### src/rtl/register_file.sv
// register_file: 2^ADDR_W x DATA_W register file with two combinational read ports and one synchronous write port
//   clk  : write clock (rising edge)
//   rst  : asynchronous active-low clear of every register
//   A, B : read addresses, ports 1 and 2; F, G : read data
//   C, D, E : write address, write data, write enable (active-high)
//   Define REGFILE_BYPASS_EN to forward D to a read port whose address matches an enabled write.
module register_file #(
  parameter int DATA_W = 4,
  parameter int ADDR_W = 2
) (
  input  logic              clk,
  input  logic              rst,
  input  logic [ADDR_W-1:0] A,
  input  logic [ADDR_W-1:0] B,
  input  logic [ADDR_W-1:0] C,
  input  logic [DATA_W-1:0] D,
  input  logic              E,
  output logic [DATA_W-1:0] F,
  output logic [DATA_W-1:0] G
);
  logic [DATA_W-1:0] r_mem [2**ADDR_W];
  always_ff @(posedge clk or negedge rst)
    if (!rst) r_mem <= '{default: '0};
    else if (E) r_mem[C] <= D;
`ifdef REGFILE_BYPASS_EN
  logic w_wr;
  assign w_wr = rst && E;
  assign F = (w_wr && A == C) ? D : r_mem[A];
  assign G = (w_wr && B == C) ? D : r_mem[B];
`else
  assign F = r_mem[A];
  assign G = r_mem[B];
`endif
endmodule

### config.mk
export PLATFORM = ihp-sg13g2
export DESIGN_NAME = register_file
export DESIGN_NICKNAME = d
export VERILOG_FILES = /design/src/rtl/register_file.sv
export SDC_FILE = /design/constraint.sdc
export NUM_CORES = 1
export LEC_CHECK = 0
export BUFFER_PORTS_ARGS = -buffer_cell sg13g2_buf_2
export CAP_MARGIN = 40
export CORE_AREA = 22 22 85 88
export CTS_BUF_LIST = sg13g2_buf_8
export CTS_CLUSTER_SIZE = 4
export DETAILED_ROUTE_END_ITERATION = 6
export DIE_AREA = 0 0 107 110
export GPL_TIMING_DRIVEN = 0
export PLACE_DENSITY = 0.71
export RECOVER_POWER = 25
export SYNTH_ARGS = -nofsm -noshare
export SYNTH_HDL_FRONTEND = slang
export SYNTH_SLANG_ARGS = --single-unit
### constraint.sdc
create_clock -name clk -period 1.6 [get_ports clk]
set_input_delay 0.4 -clock clk [delete_from_list [all_inputs] [get_ports clk]]
set_output_delay 0.4 -clock clk [all_outputs]
set_load 0.02 [all_outputs]
==> results.py, run 1 <==
metrics = {
    "run_status": {
        "status": "finished clean",
    },
    "synth": {
        "synthesis.instances": 48,
        "yosys_register_bits": 16,
        "synth_common_cells": "dfrbpq_1 (16), mux2_1 (12), mux4_1 (8)",
        "synth_fp_nets": 61,
        "avgSynthCellArea_sq_um": 30.7,
        "netlist_area_sq_mm": 0.00147,
        "synth.area.top_cells": "dfrbpq_1 (53%), mux4_1 (21%), mux2_1 (15%)",
        "yosysMostFrequentCell": "dfrbpq_1",
        "synth_top_cell_by_area": "dfrbpq_1",
        "seq_area_frac_synth": 0.533,
        "yosys.area.top_type_share": 0.533,
        "synth_flop_cell": "dfrbpq_1",
        "synthDistinctLibCells": 9,
        "ys_warn_count": 1,
    },
    "cells_and_area": {
        "seqCellArea_sq_um": 784,
        "layout-drive-gt1-share": 0.425,
        "reg_top3": "r_mem x16",
        "n_fill_cell": 230,
        "largest_register": "r_mem",
        "n_antenna_cell": 0,
        "instances_no_fill": 73,
        "post-route-util": 0.437,
        "syn_to_final_growth_pct": 20.0,
        "largest_reg_flops": 16,
        "fin_nets": 88,
        "multiInputGateArea_sq_um": 653,
    },
    "power_and_ir_drop": {
        "irDropWorstVdd_mv": 2.68,
        "power_density_mw_per_mm2": 669,
        "p_leak_nw": 155,
    },
    "sta": {
        "relSlewSlack": 0.882,
        "period_needed_ns": 1.30,
        "tightest_slew_ns": 0.295,
        "setup_tns_ns": 0,
        "hold_viol_final": 0,
        "slew_violations": 0,
        "fmax_mhz": 772,
        "worst_slack_ns": 0.305,
        "fin_crit_sh": 0.810,
        "drv_fanout": 0,
        "rsz0062_at_grt": "no",
        "clock_skew_ns": 0,
        "finalSetupViolCount": 0,
    },
    "global_routing": {
        "grt_pass1_wl_mm": 3.48,
        "grt_overflow_total": 0,
        "globalRouteTotalUtil": 0.0301,
        "first_global_vias": 514,
        "grt_max_degree": 9,
        "grt_antenna_before_repair": 0,
    },
    "clock_network": {
        "cts_buffer_depth": 2,
        "htreeDepth": 2,
        "numClockSinks": 16,
        "path_clk_slew_ns": 0.02,
        "cts_tree": "built",
        "clk_latency_ns": 0.13,
        "cts-root-buf": "buf_8",
        "cts_buffers": 5,
        "cts_resized": 0,
        "holdBufCountCts": 0,
        "cts_setup_buffers": 0,
    },
    "worst_setup_path": {
        "crit_path_start_kind": "input pin",
        "cpPeakStageDelay_ns": 0.26,
        "crit_top_cell": "buf_2",
        "arrival_ns": 0.90,
        "required_ns": 1.20,
        "critPathMaxFanout": 4,
        "cp_top_family": "multiplexers",
        "cp_cell_sequence": "buf_2 -> mux4_1 -> buf_2",
        "end_kind": "output pin",
        "critical-path-slowest-cell": "mux4_1",
        "critical_path.n_buffers_inverters": 2,
        "path_class": "input pin to output pin",
    },
    "floorplan": {
        "die_area_sq_mm": 0.0118,
        "rows": 17,
        "tap_cells": 0,
        "coreArea_sq_mm": 0.00404,
        "initial_utilization": 0.364,
        "ioPinCount": 21,
        "die_x_microns": 107,
        "die_h_microns": 110,
    },
    "job": {
        "cap_violations": 0,
    },
    "placement": {
        "routabilityCongestion": 0.495,
        "place_ws_ns": 0.305,
        "io_buffers": 18,
        "place_inst": 68,
    },
    "detailed_routing": {
        "drt_wl_total_mm": 2.37,
        "drtPass1Iterations": 3,
        "ant_nets": 0,
        "wire_per_inst_microns": 32.4,
        "via_count": 448,
        "vias_per_cell": 6.14,
        "first_iter_violations": 12,
        "drc": 0,
    },
    "min_path": {
        "min_path_type": "flop to flop",
    },
}
==> area by class of cell <==
cell class,count,share of cell area
inverter,2,0.00925
buffer,2,0.0103
clock buffer,5,0.0668
multi-input combinational,28,0.370
timing repair buffer,20,0.0997
sequential,16,0.444
==> report_power, final <==
part           internal, mW  switching, mW
clock                 0.229         0.0970
sequential            0.630         0.0337
combinational         0.113         0.0777
==> layout by cell type (no fill, tap or decap) <==
cell type,netlist,routed
buf_8,0,5
nand3_1,2,2
buf_2,2,19
dfrbpq_1,16,16
nor3_2,2,2
mux4_1,8,8
mux2_1,12,12
mux2_2,4,4
inv_4,1,1
inv_1,1,1
buf_1,0,3
==> final timing paths <==
check                          from  cells past startpoint  slack [ns]         to
max in group asynchronous       rst                      2        0.88  r_mem[13]
min                        r_mem[8]                      1        0.33   r_mem[8]
max reg2reg                r_mem[3]                      1        1.16   r_mem[3]
min reg2reg                r_mem[8]                      1        0.33   r_mem[8]
max                            A[0]                      3        0.30       F[1]
min in group asynchronous       rst                      2        0.69  r_mem[14]
==> cell families after synthesis <==
group | after synthesis | share of synthesized area
multiplexers | 24 | 0.409
AND/OR/NAND/NOR | 4 | 0.0345
buffers and inverters | 4 | 0.0234
flip-flops | 16 | 0.533
==> layer usage <==
metal / global-route usage / up-vias / wire, microns
Metal1: - / 261 / -
Metal2: 0.0690 / 183 / 1150
Metal3: 0.0529 / 4 / 1200
Metal4: 0 / 0 / 9
Metal5: 0 / - / 0
==> metrics by stage <==
stage	hold slack, ns	cell area, sq um	power, mW
6_report	0.326	1770	1.18
5_1_grt	0.337	1770	1.22
4_1_cts	0.329	1770	1.19
3_5_place_dp	0.323	1650	0.861
3_3_place_gp	0.318	1630	0.856
2_1_floorplan	0.308	1470	0.785
Note: power is estimated with default switching activity, not from simulation.
==> run 2, diff against run 1 <==
--- a/config.mk
+++ b/config.mk
@@ -5,15 +5,16 @@
 export SDC_FILE = /design/constraint.sdc
 export NUM_CORES = 1
 export LEC_CHECK = 0
+export ABC_AREA = 1
 export BUFFER_PORTS_ARGS = -buffer_cell sg13g2_buf_2
 export CAP_MARGIN = 40
-export CORE_AREA = 22 22 85 88
+export CORE_MARGIN = 22
+export CORE_UTILIZATION = 45
 export CTS_BUF_LIST = sg13g2_buf_8
 export CTS_CLUSTER_SIZE = 4
 export DETAILED_ROUTE_END_ITERATION = 6
-export DIE_AREA = 0 0 107 110
 export GPL_TIMING_DRIVEN = 0
-export PLACE_DENSITY = 0.71
+export PLACE_DENSITY = 0.78
 export RECOVER_POWER = 25
 export SYNTH_ARGS = -nofsm -noshare
 export SYNTH_HDL_FRONTEND = slang
==> constraint.sdc (replaced) <==
create_clock -name clk -period 1.3 [get_ports clk]
set_input_delay 0.325 -clock clk [delete_from_list [all_inputs] [get_ports clk]]
set_output_delay 0.325 -clock clk [all_outputs]
set_load 0.02 [all_outputs]
==> results.py, run 2 <==
metrics = {
    "run_status": {
        "status": "finished clean",
    },
    "clock_network": {
        "cts_tree": "built",
        "numClockSinks": 16,
        "path_clk_slew_ns": 0.02,
        "cts_buffer_depth": 2,
        "cts-root-buf": "buf_8",
        "cts_setup_buffers": 0,
        "htreeDepth": 2,
        "cts_buffers": 5,
        "clk_latency_ns": 0.14,
        "holdBufCountCts": 0,
    },
    "synth": {
        "yosysMostFrequentCell": "nand2_1",
        "synthesis.instances": 158,
        "synth_fp_nets": 171,
        "netlist_area_sq_mm": 0.00189,
        "synth.area.top_cells": "dfrbpq_1 (41%), nand2_1 (31%), nor2_1 (10%)",
        "synth_flop_cell": "dfrbpq_1",
        "avgSynthCellArea_sq_um": 12.0,
        "ys_warn_count": 1,
        "yosys.area_share.simple": 0.513,
        "synthDistinctLibCells": 10,
        "synth_mux_area_frac": 0,
        "synth_compound_area_frac": 0,
        "seq_area_frac_synth": 0.415,
        "yosys_register_bits": 16,
        "synth_common_cells": "nand2_1 (81), nor2_1 (26), dfrbpq_1 (16)",
        "synth_xor_area_frac": 0,
        "synth_comb_area_leader": "simple AND/OR/NAND/NOR gates",
        "yosys.area.top_type_share": 0.415,
        "synth_top_cell_by_area": "dfrbpq_1",
    },
    "worst_setup_path": {
        "worstRegToRegCells": 2,
        "worstReg2RegStart": "r_mem[5]",
        "end_kind": "output pin",
        "reg2reg_slack_ns": 0.87,
        "r2r-end": "r_mem[5]",
        "critical-path-slowest-cell": "nor2_1",
        "critPathMaxFanout": 8,
        "required_ns": 0.98,
        "cp_cell_sequence": "buf_2 -> buf_2 -> buf_4 -> nand2_1 -> nand2_1 -> nor2_1 -> nor2_1 -> buf_2",
        "arrival_ns": 0.90,
        "cpPeakStageDelay_ns": 0.10,
        "critPathLaunch": "A[0]",
        "crit_path_start_kind": "input pin",
        "crit_top_cell": "buf_2",
        "path_class": "input pin to output pin",
    },
    "global_routing": {
        "grt_pass1_wl_mm": 6.03,
        "globalRouteTotalUtil": 0.0460,
        "first_global_vias": 1068,
        "grt_max_degree": 9,
        "grt_overflow_total": 0,
        "grt_antenna_before_repair": 0,
    },
    "floorplan": {
        "ioPinCount": 21,
        "rows": 16,
        "initial_utilization": 0.486,
        "die_h_microns": 109,
        "coreArea_sq_mm": 0.00389,
        "tap_cells": 0,
        "die_area_sq_mm": 0.0118,
        "die_x_microns": 109,
    },
    "cells_and_area": {
        "seqCellArea_sq_um": 784,
        "n_antenna_cell": 0,
        "n_fill_cell": 237,
        "layout_common_cells": "nand2_1 (81), nor2_1 (26), buf_2 (20)",
        "largest_register": "r_mem",
        "layout-drive-gt1-share": 0.161,
        "design_area_sq_mm": 0.00222,
        "reg_top3": "r_mem x16",
        "largest_reg_flops": 16,
        "multiInputGateArea_sq_um": 969,
        "mostFrequentLayoutCell": "nand2_1",
        "fin_nets": 201,
        "syn_to_final_growth_pct": 17.6,
    },
    "placement": {
        "hpwl_mm": 2.85,
        "routabilityCongestion": 0.524,
        "io_buffers": 19,
        "place_ws_ns": 0.0101,
        "dpl_cell_area_sq_mm": 0.00209,
    },
    "min_path": {
        "min_from": "r_mem[15]",
        "min_path_type": "flop to flop",
        "hold_path_end": "r_mem[15]",
        "hold_depth": 2,
    },
    "sta": {
        "period_needed_ns": 1.23,
        "hold_viol_final": 0,
        "whs_ns": 0.286,
        "tightest_slew_ns": 0.218,
        "clock_skew_ns": 0,
        "slew_violations": 0,
        "drv_fanout": 0,
        "worst_slack_ns": 0.0726,
        "rsz0062_at_grt": "yes",
        "fin_crit_sh": 0.944,
        "relSlewSlack": 0.913,
        "finalSetupViolCount": 0,
        "fmax_mhz": 815,
    },
    "detailed_routing": {
        "ant_nets": 0,
        "drc": 0,
        "first_iter_violations": 57,
        "wire_per_inst_microns": 19.0,
        "vias_per_cell": 5.41,
        "wl_metal3_mm": 1.71,
        "drtPass1Iterations": 4,
        "via_count": 1006,
        "drt_wl_total_mm": 3.53,
        "wl_metal2_mm": 1.73,
        "wl_metal4_microns": 84,
    },
    "power_and_ir_drop": {
        "power_density_mw_per_mm2": 646,
        "p_leak_nw": 115,
        "irDropWorstVdd_mv": 12.0,
    },
    "job": {
        "cap_violations": 0,
    },
}
==> run 2: cell count changes in the layout (fill, tap and decap cells not counted), moves of 4 or more <==
cell,change
nand2_1,+81
nor2_1,+26
mux2_1,-12
nand3_1,+10
inv_1,+9
mux4_1,-8
nor2b_1,+8
mux2_2,-4
==> run 2: critical path, delay by kind of cell <==
kind                   cells  cell delay [ns]
buffers and inverters      4             0.34
AND/OR/NAND/NOR            4             0.24
==> run 2: routing by layer <==
metal / global-route usage / part of all wire
Metal2: 0.111 / 0.49
Metal3: 0.0770 / 0.48
Metal5: 0 / 0
Metal4: 0 / 0.024
==> run 2: metrics by stage <==
stage	utilization	TNS, ns	power (mW)	std cells
floorplan	-	0	0.939	158
global placement	0.530	0	1.02	177
detailed placement	0.537	0	1.03	181
CTS	0.568	0	1.44	186
global route	0.571	-0.00406	1.51	186
finish	0.571	0	1.43	186
==> run 2: worst max-delay path by stage <==
| stage | endpoint | slack [ns] | depth (start not counted) |
|---|---|---|---|
| global placement | F[0] | 0.13 | 7 |
| detailed placement | F[0] | 0.01 | 8 |
| CTS | F[0] | 0.009 | 8 |
| finish | F[0] | 0.07 | 8 |
| floorplan | F[0] | 0.29 | 5 |
| global route | F[3] | -0.004 | 8 |
==> run 2: timing repair <==
item / 4_1_cts / 5_1_grt
setup endpoints to repair: 0 / 8
endpoints found under the hold margin: 0 / 0
gates resized for setup: 0 / 4
==> run 2: final cells by class <==
cell class | count | area share
multi-input combinational | 128 | 0.436
sequential | 16 | 0.353
timing repair buffer | 23 | 0.0964
clock buffer | 5 | 0.0531
inverter | 11 | 0.0327
buffer | 3 | 0.0286
==> run 2: kinds of logic (layout without fill, tap and decap cells) <==
family        count (synthesis)  count (layout)
simple gates                128             128
flops                        16              16
buf+inv                      14              42
==> run 2: where the power goes <==
group / switching (mW) / internal, mW / total, mW
Combinational: 0.128 / 0.0996 / 0.228
Clock: 0.125 / 0.282 / 0.407
Sequential: 0.0372 / 0.762 / 0.799
==> run 3, diff against run 2 <==
--- a/config.mk
+++ b/config.mk
@@ -14,7 +14,7 @@
 export CTS_CLUSTER_SIZE = 4
 export DETAILED_ROUTE_END_ITERATION = 6
 export GPL_TIMING_DRIVEN = 0
-export PLACE_DENSITY = 0.78
+export PLACE_DENSITY = 0.67
 export RECOVER_POWER = 25
 export SYNTH_ARGS = -nofsm -noshare
 export SYNTH_HDL_FRONTEND = slang
==> results.py, run 3 (synthesis results as in run 2) <==
metrics = {
    "worst_setup_path": {
        "critical_path.n_buffers_inverters": 4,
        "reg2reg_slack_ns": 0.86,
        "cpPeakStageDelay_ns": 0.11,
        "critPathMaxFanout": 8,
        "crit_path_start_kind": "input pin",
        "worstRegToRegCells": 2,
        "r2r-end": "r_mem[5]",
        "required_ns": 0.98,
        "crit_top_cell": "buf_2",
        "cp_top_family": "buffers and inverters",
        "cp_cell_sequence": "buf_2 -> buf_2 -> buf_2 -> nand2_1 -> nand2_1 -> nor2_1 -> nor2_1 -> buf_2",
        "worstReg2RegStart": "r_mem[5]",
        "critical-path-slowest-cell": "buf_2",
        "arrival_ns": 0.91,
        "path_class": "input pin to output pin",
        "end_kind": "output pin",
    },
    "min_path": {
        "min_path_type": "flop to flop",
        "hold_depth": 2,
        "min_from": "r_mem[14]",
        "hold_path_end": "r_mem[14]",
    },
    "power_and_ir_drop": {
        "p_leak_nw": 112,
        "power_mw": 1.44,
        "swShare": 0.206,
        "p_sw_mw": 0.297,
        "power_density_mw_per_mm2": 650,
        "pwr-share-comb": 0.158,
        "intPower_mw": 1.14,
        "clkPwrFrac": 0.288,
        "irDropWorstVdd_mv": 3.23,
        "seqPwrFrac": 0.554,
    },
    "floorplan": {
        "coreArea_sq_mm": 0.00389,
        "ioPinCount": 21,
        "rows": 16,
        "tap_cells": 0,
        "die_area_sq_mm": 0.0118,
        "die_x_microns": 109,
        "initial_utilization": 0.486,
        "die_h_microns": 109,
    },
    "clock_network": {
        "cts-root-buf": "buf_8",
        "cts_tree": "built",
        "clk_latency_ns": 0.14,
        "cts_buffer_depth": 2,
        "path_clk_slew_ns": 0.02,
        "htreeDepth": 2,
        "numClockSinks": 16,
        "cts_buffers": 5,
    },
    "sta": {
        "slew_violations": 0,
        "fmax_mhz": 812,
        "hold_viol_final": 0,
        "fin_crit_sh": 0.948,
        "clock_skew_ns": 0,
        "rsz0062_at_grt": "no",
        "worst_slack_ns": 0.0682,
        "tightest_slew_ns": 0.214,
        "setup_tns_ns": 0,
        "relSlewSlack": 0.915,
        "period_needed_ns": 1.23,
        "drv_fanout": 0,
        "whs_ns": 0.287,
        "finalSetupViolCount": 0,
    },
    "detailed_routing": {
        "wl_metal2_mm": 1.79,
        "ant_nets": 0,
        "wl_metal3_mm": 1.87,
        "wl_metal4_microns": 32,
        "via_count": 1004,
        "routed.top_layer": "Metal4",
        "drtPass1Iterations": 4,
        "first_iter_violations": 53,
        "wire_per_inst_microns": 19.8,
        "vias_per_cell": 5.40,
        "drc": 0,
        "drt_wl_total_mm": 3.68,
    },
    "cells_and_area": {
        "layout-drive-gt1-share": 0.161,
        "multiInputGateArea_sq_um": 969,
        "layout_common_cells": "nand2_1 (81), nor2_1 (26), buf_2 (21)",
        "design_area_sq_mm": 0.00222,
        "mostFrequentLayoutCell": "nand2_1",
        "largest_reg_flops": 16,
        "n_fill_cell": 250,
        "reg_top3": "r_mem x16",
        "fin_nets": 201,
        "n_antenna_cell": 0,
        "largest_register": "r_mem",
        "seqCellArea_sq_um": 784,
        "syn_to_final_growth_pct": 17.3,
    },
    "placement": {
        "routabilityCongestion": 0.527,
        "io_buffers": 19,
        "hpwl_mm": 2.99,
        "dpl_cell_area_sq_mm": 0.00209,
        "place_ws_ns": 0.00647,
    },
    "global_routing": {
        "grt_antenna_before_repair": 0,
        "grt_overflow_total": 0,
        "grt_max_degree": 9,
        "globalRouteTotalUtil": 0.0467,
        "grt_pass1_wl_mm": 5.97,
        "first_global_vias": 1033,
    },
    "job": {
        "cap_violations": 0,
    },
    "run_status": {
        "status": "finished clean",
    },
}
run 3: changes by cell type in the layout (fill, tap and decap cells not counted):
cell | before | now
buf_2 | 20 | 21
buf_4 | 2 | 1
run 3: final cells by class:
class / count / area share
repair buffers: 23 / 0.0942
plain buffers: 3 / 0.0287
inverters: 11 / 0.0328
flip-flops and latches: 16 / 0.354
clock buffers: 5 / 0.0532
multi-input cells: 128 / 0.437
run 3: power groups by stage:
stage               clock network [mW]  logic (mW)  registers, mW
floorplan                            0       0.149          0.790
global placement                     0       0.220          0.803
detailed placement                   0       0.228          0.805
CTS                              0.424       0.229          0.800
global route                     0.451       0.259          0.807
finish                           0.415       0.227          0.798
run 3: how the worst max path moves through the flow:
stage          start    to  slack (ns)  depth (start not counted)
3_5_place_dp    B[0]  G[1]       0.006                          8
5_1_grt         B[0]  G[2]       0.004                          8
6_report        A[0]  F[1]        0.07                          8
2_1_floorplan   A[0]  F[0]        0.29                          5
3_3_place_gp    B[0]  G[0]        0.12                          7
4_1_cts         B[0]  G[1]       0.003                          8
run 3: through the flow:
| step | instances | util |
|---|---|---|
| after floorplan | 158 | - |
| after global placement | 177 | 0.530 |
| after detailed placement | 181 | 0.537 |
| after CTS | 186 | 0.568 |
| after global routing | 186 | 0.569 |
| final | 186 | 0.569 |
run 3: routing by layer:
layer   vias to the layer above  track usage
Metal1                      546            -
Metal5                        -            0
Metal4                        0            0
Metal2                      443        0.113
Metal3                       15       0.0782
run 3: what timing repair did:
item | in CTS | in global routing
setup buffers | 0 | 0
hold buffers | 0 | 0
gates resized for setup | 0 | 3
endpoints found under the setup margin | 0 | 8
run 3: tightest hold or removal path, cell delays in order, from the launching register on:
cell and delay [ns]:
dfrbpq_1 0.18, nand2_1 0.04, nand2_1 0.04
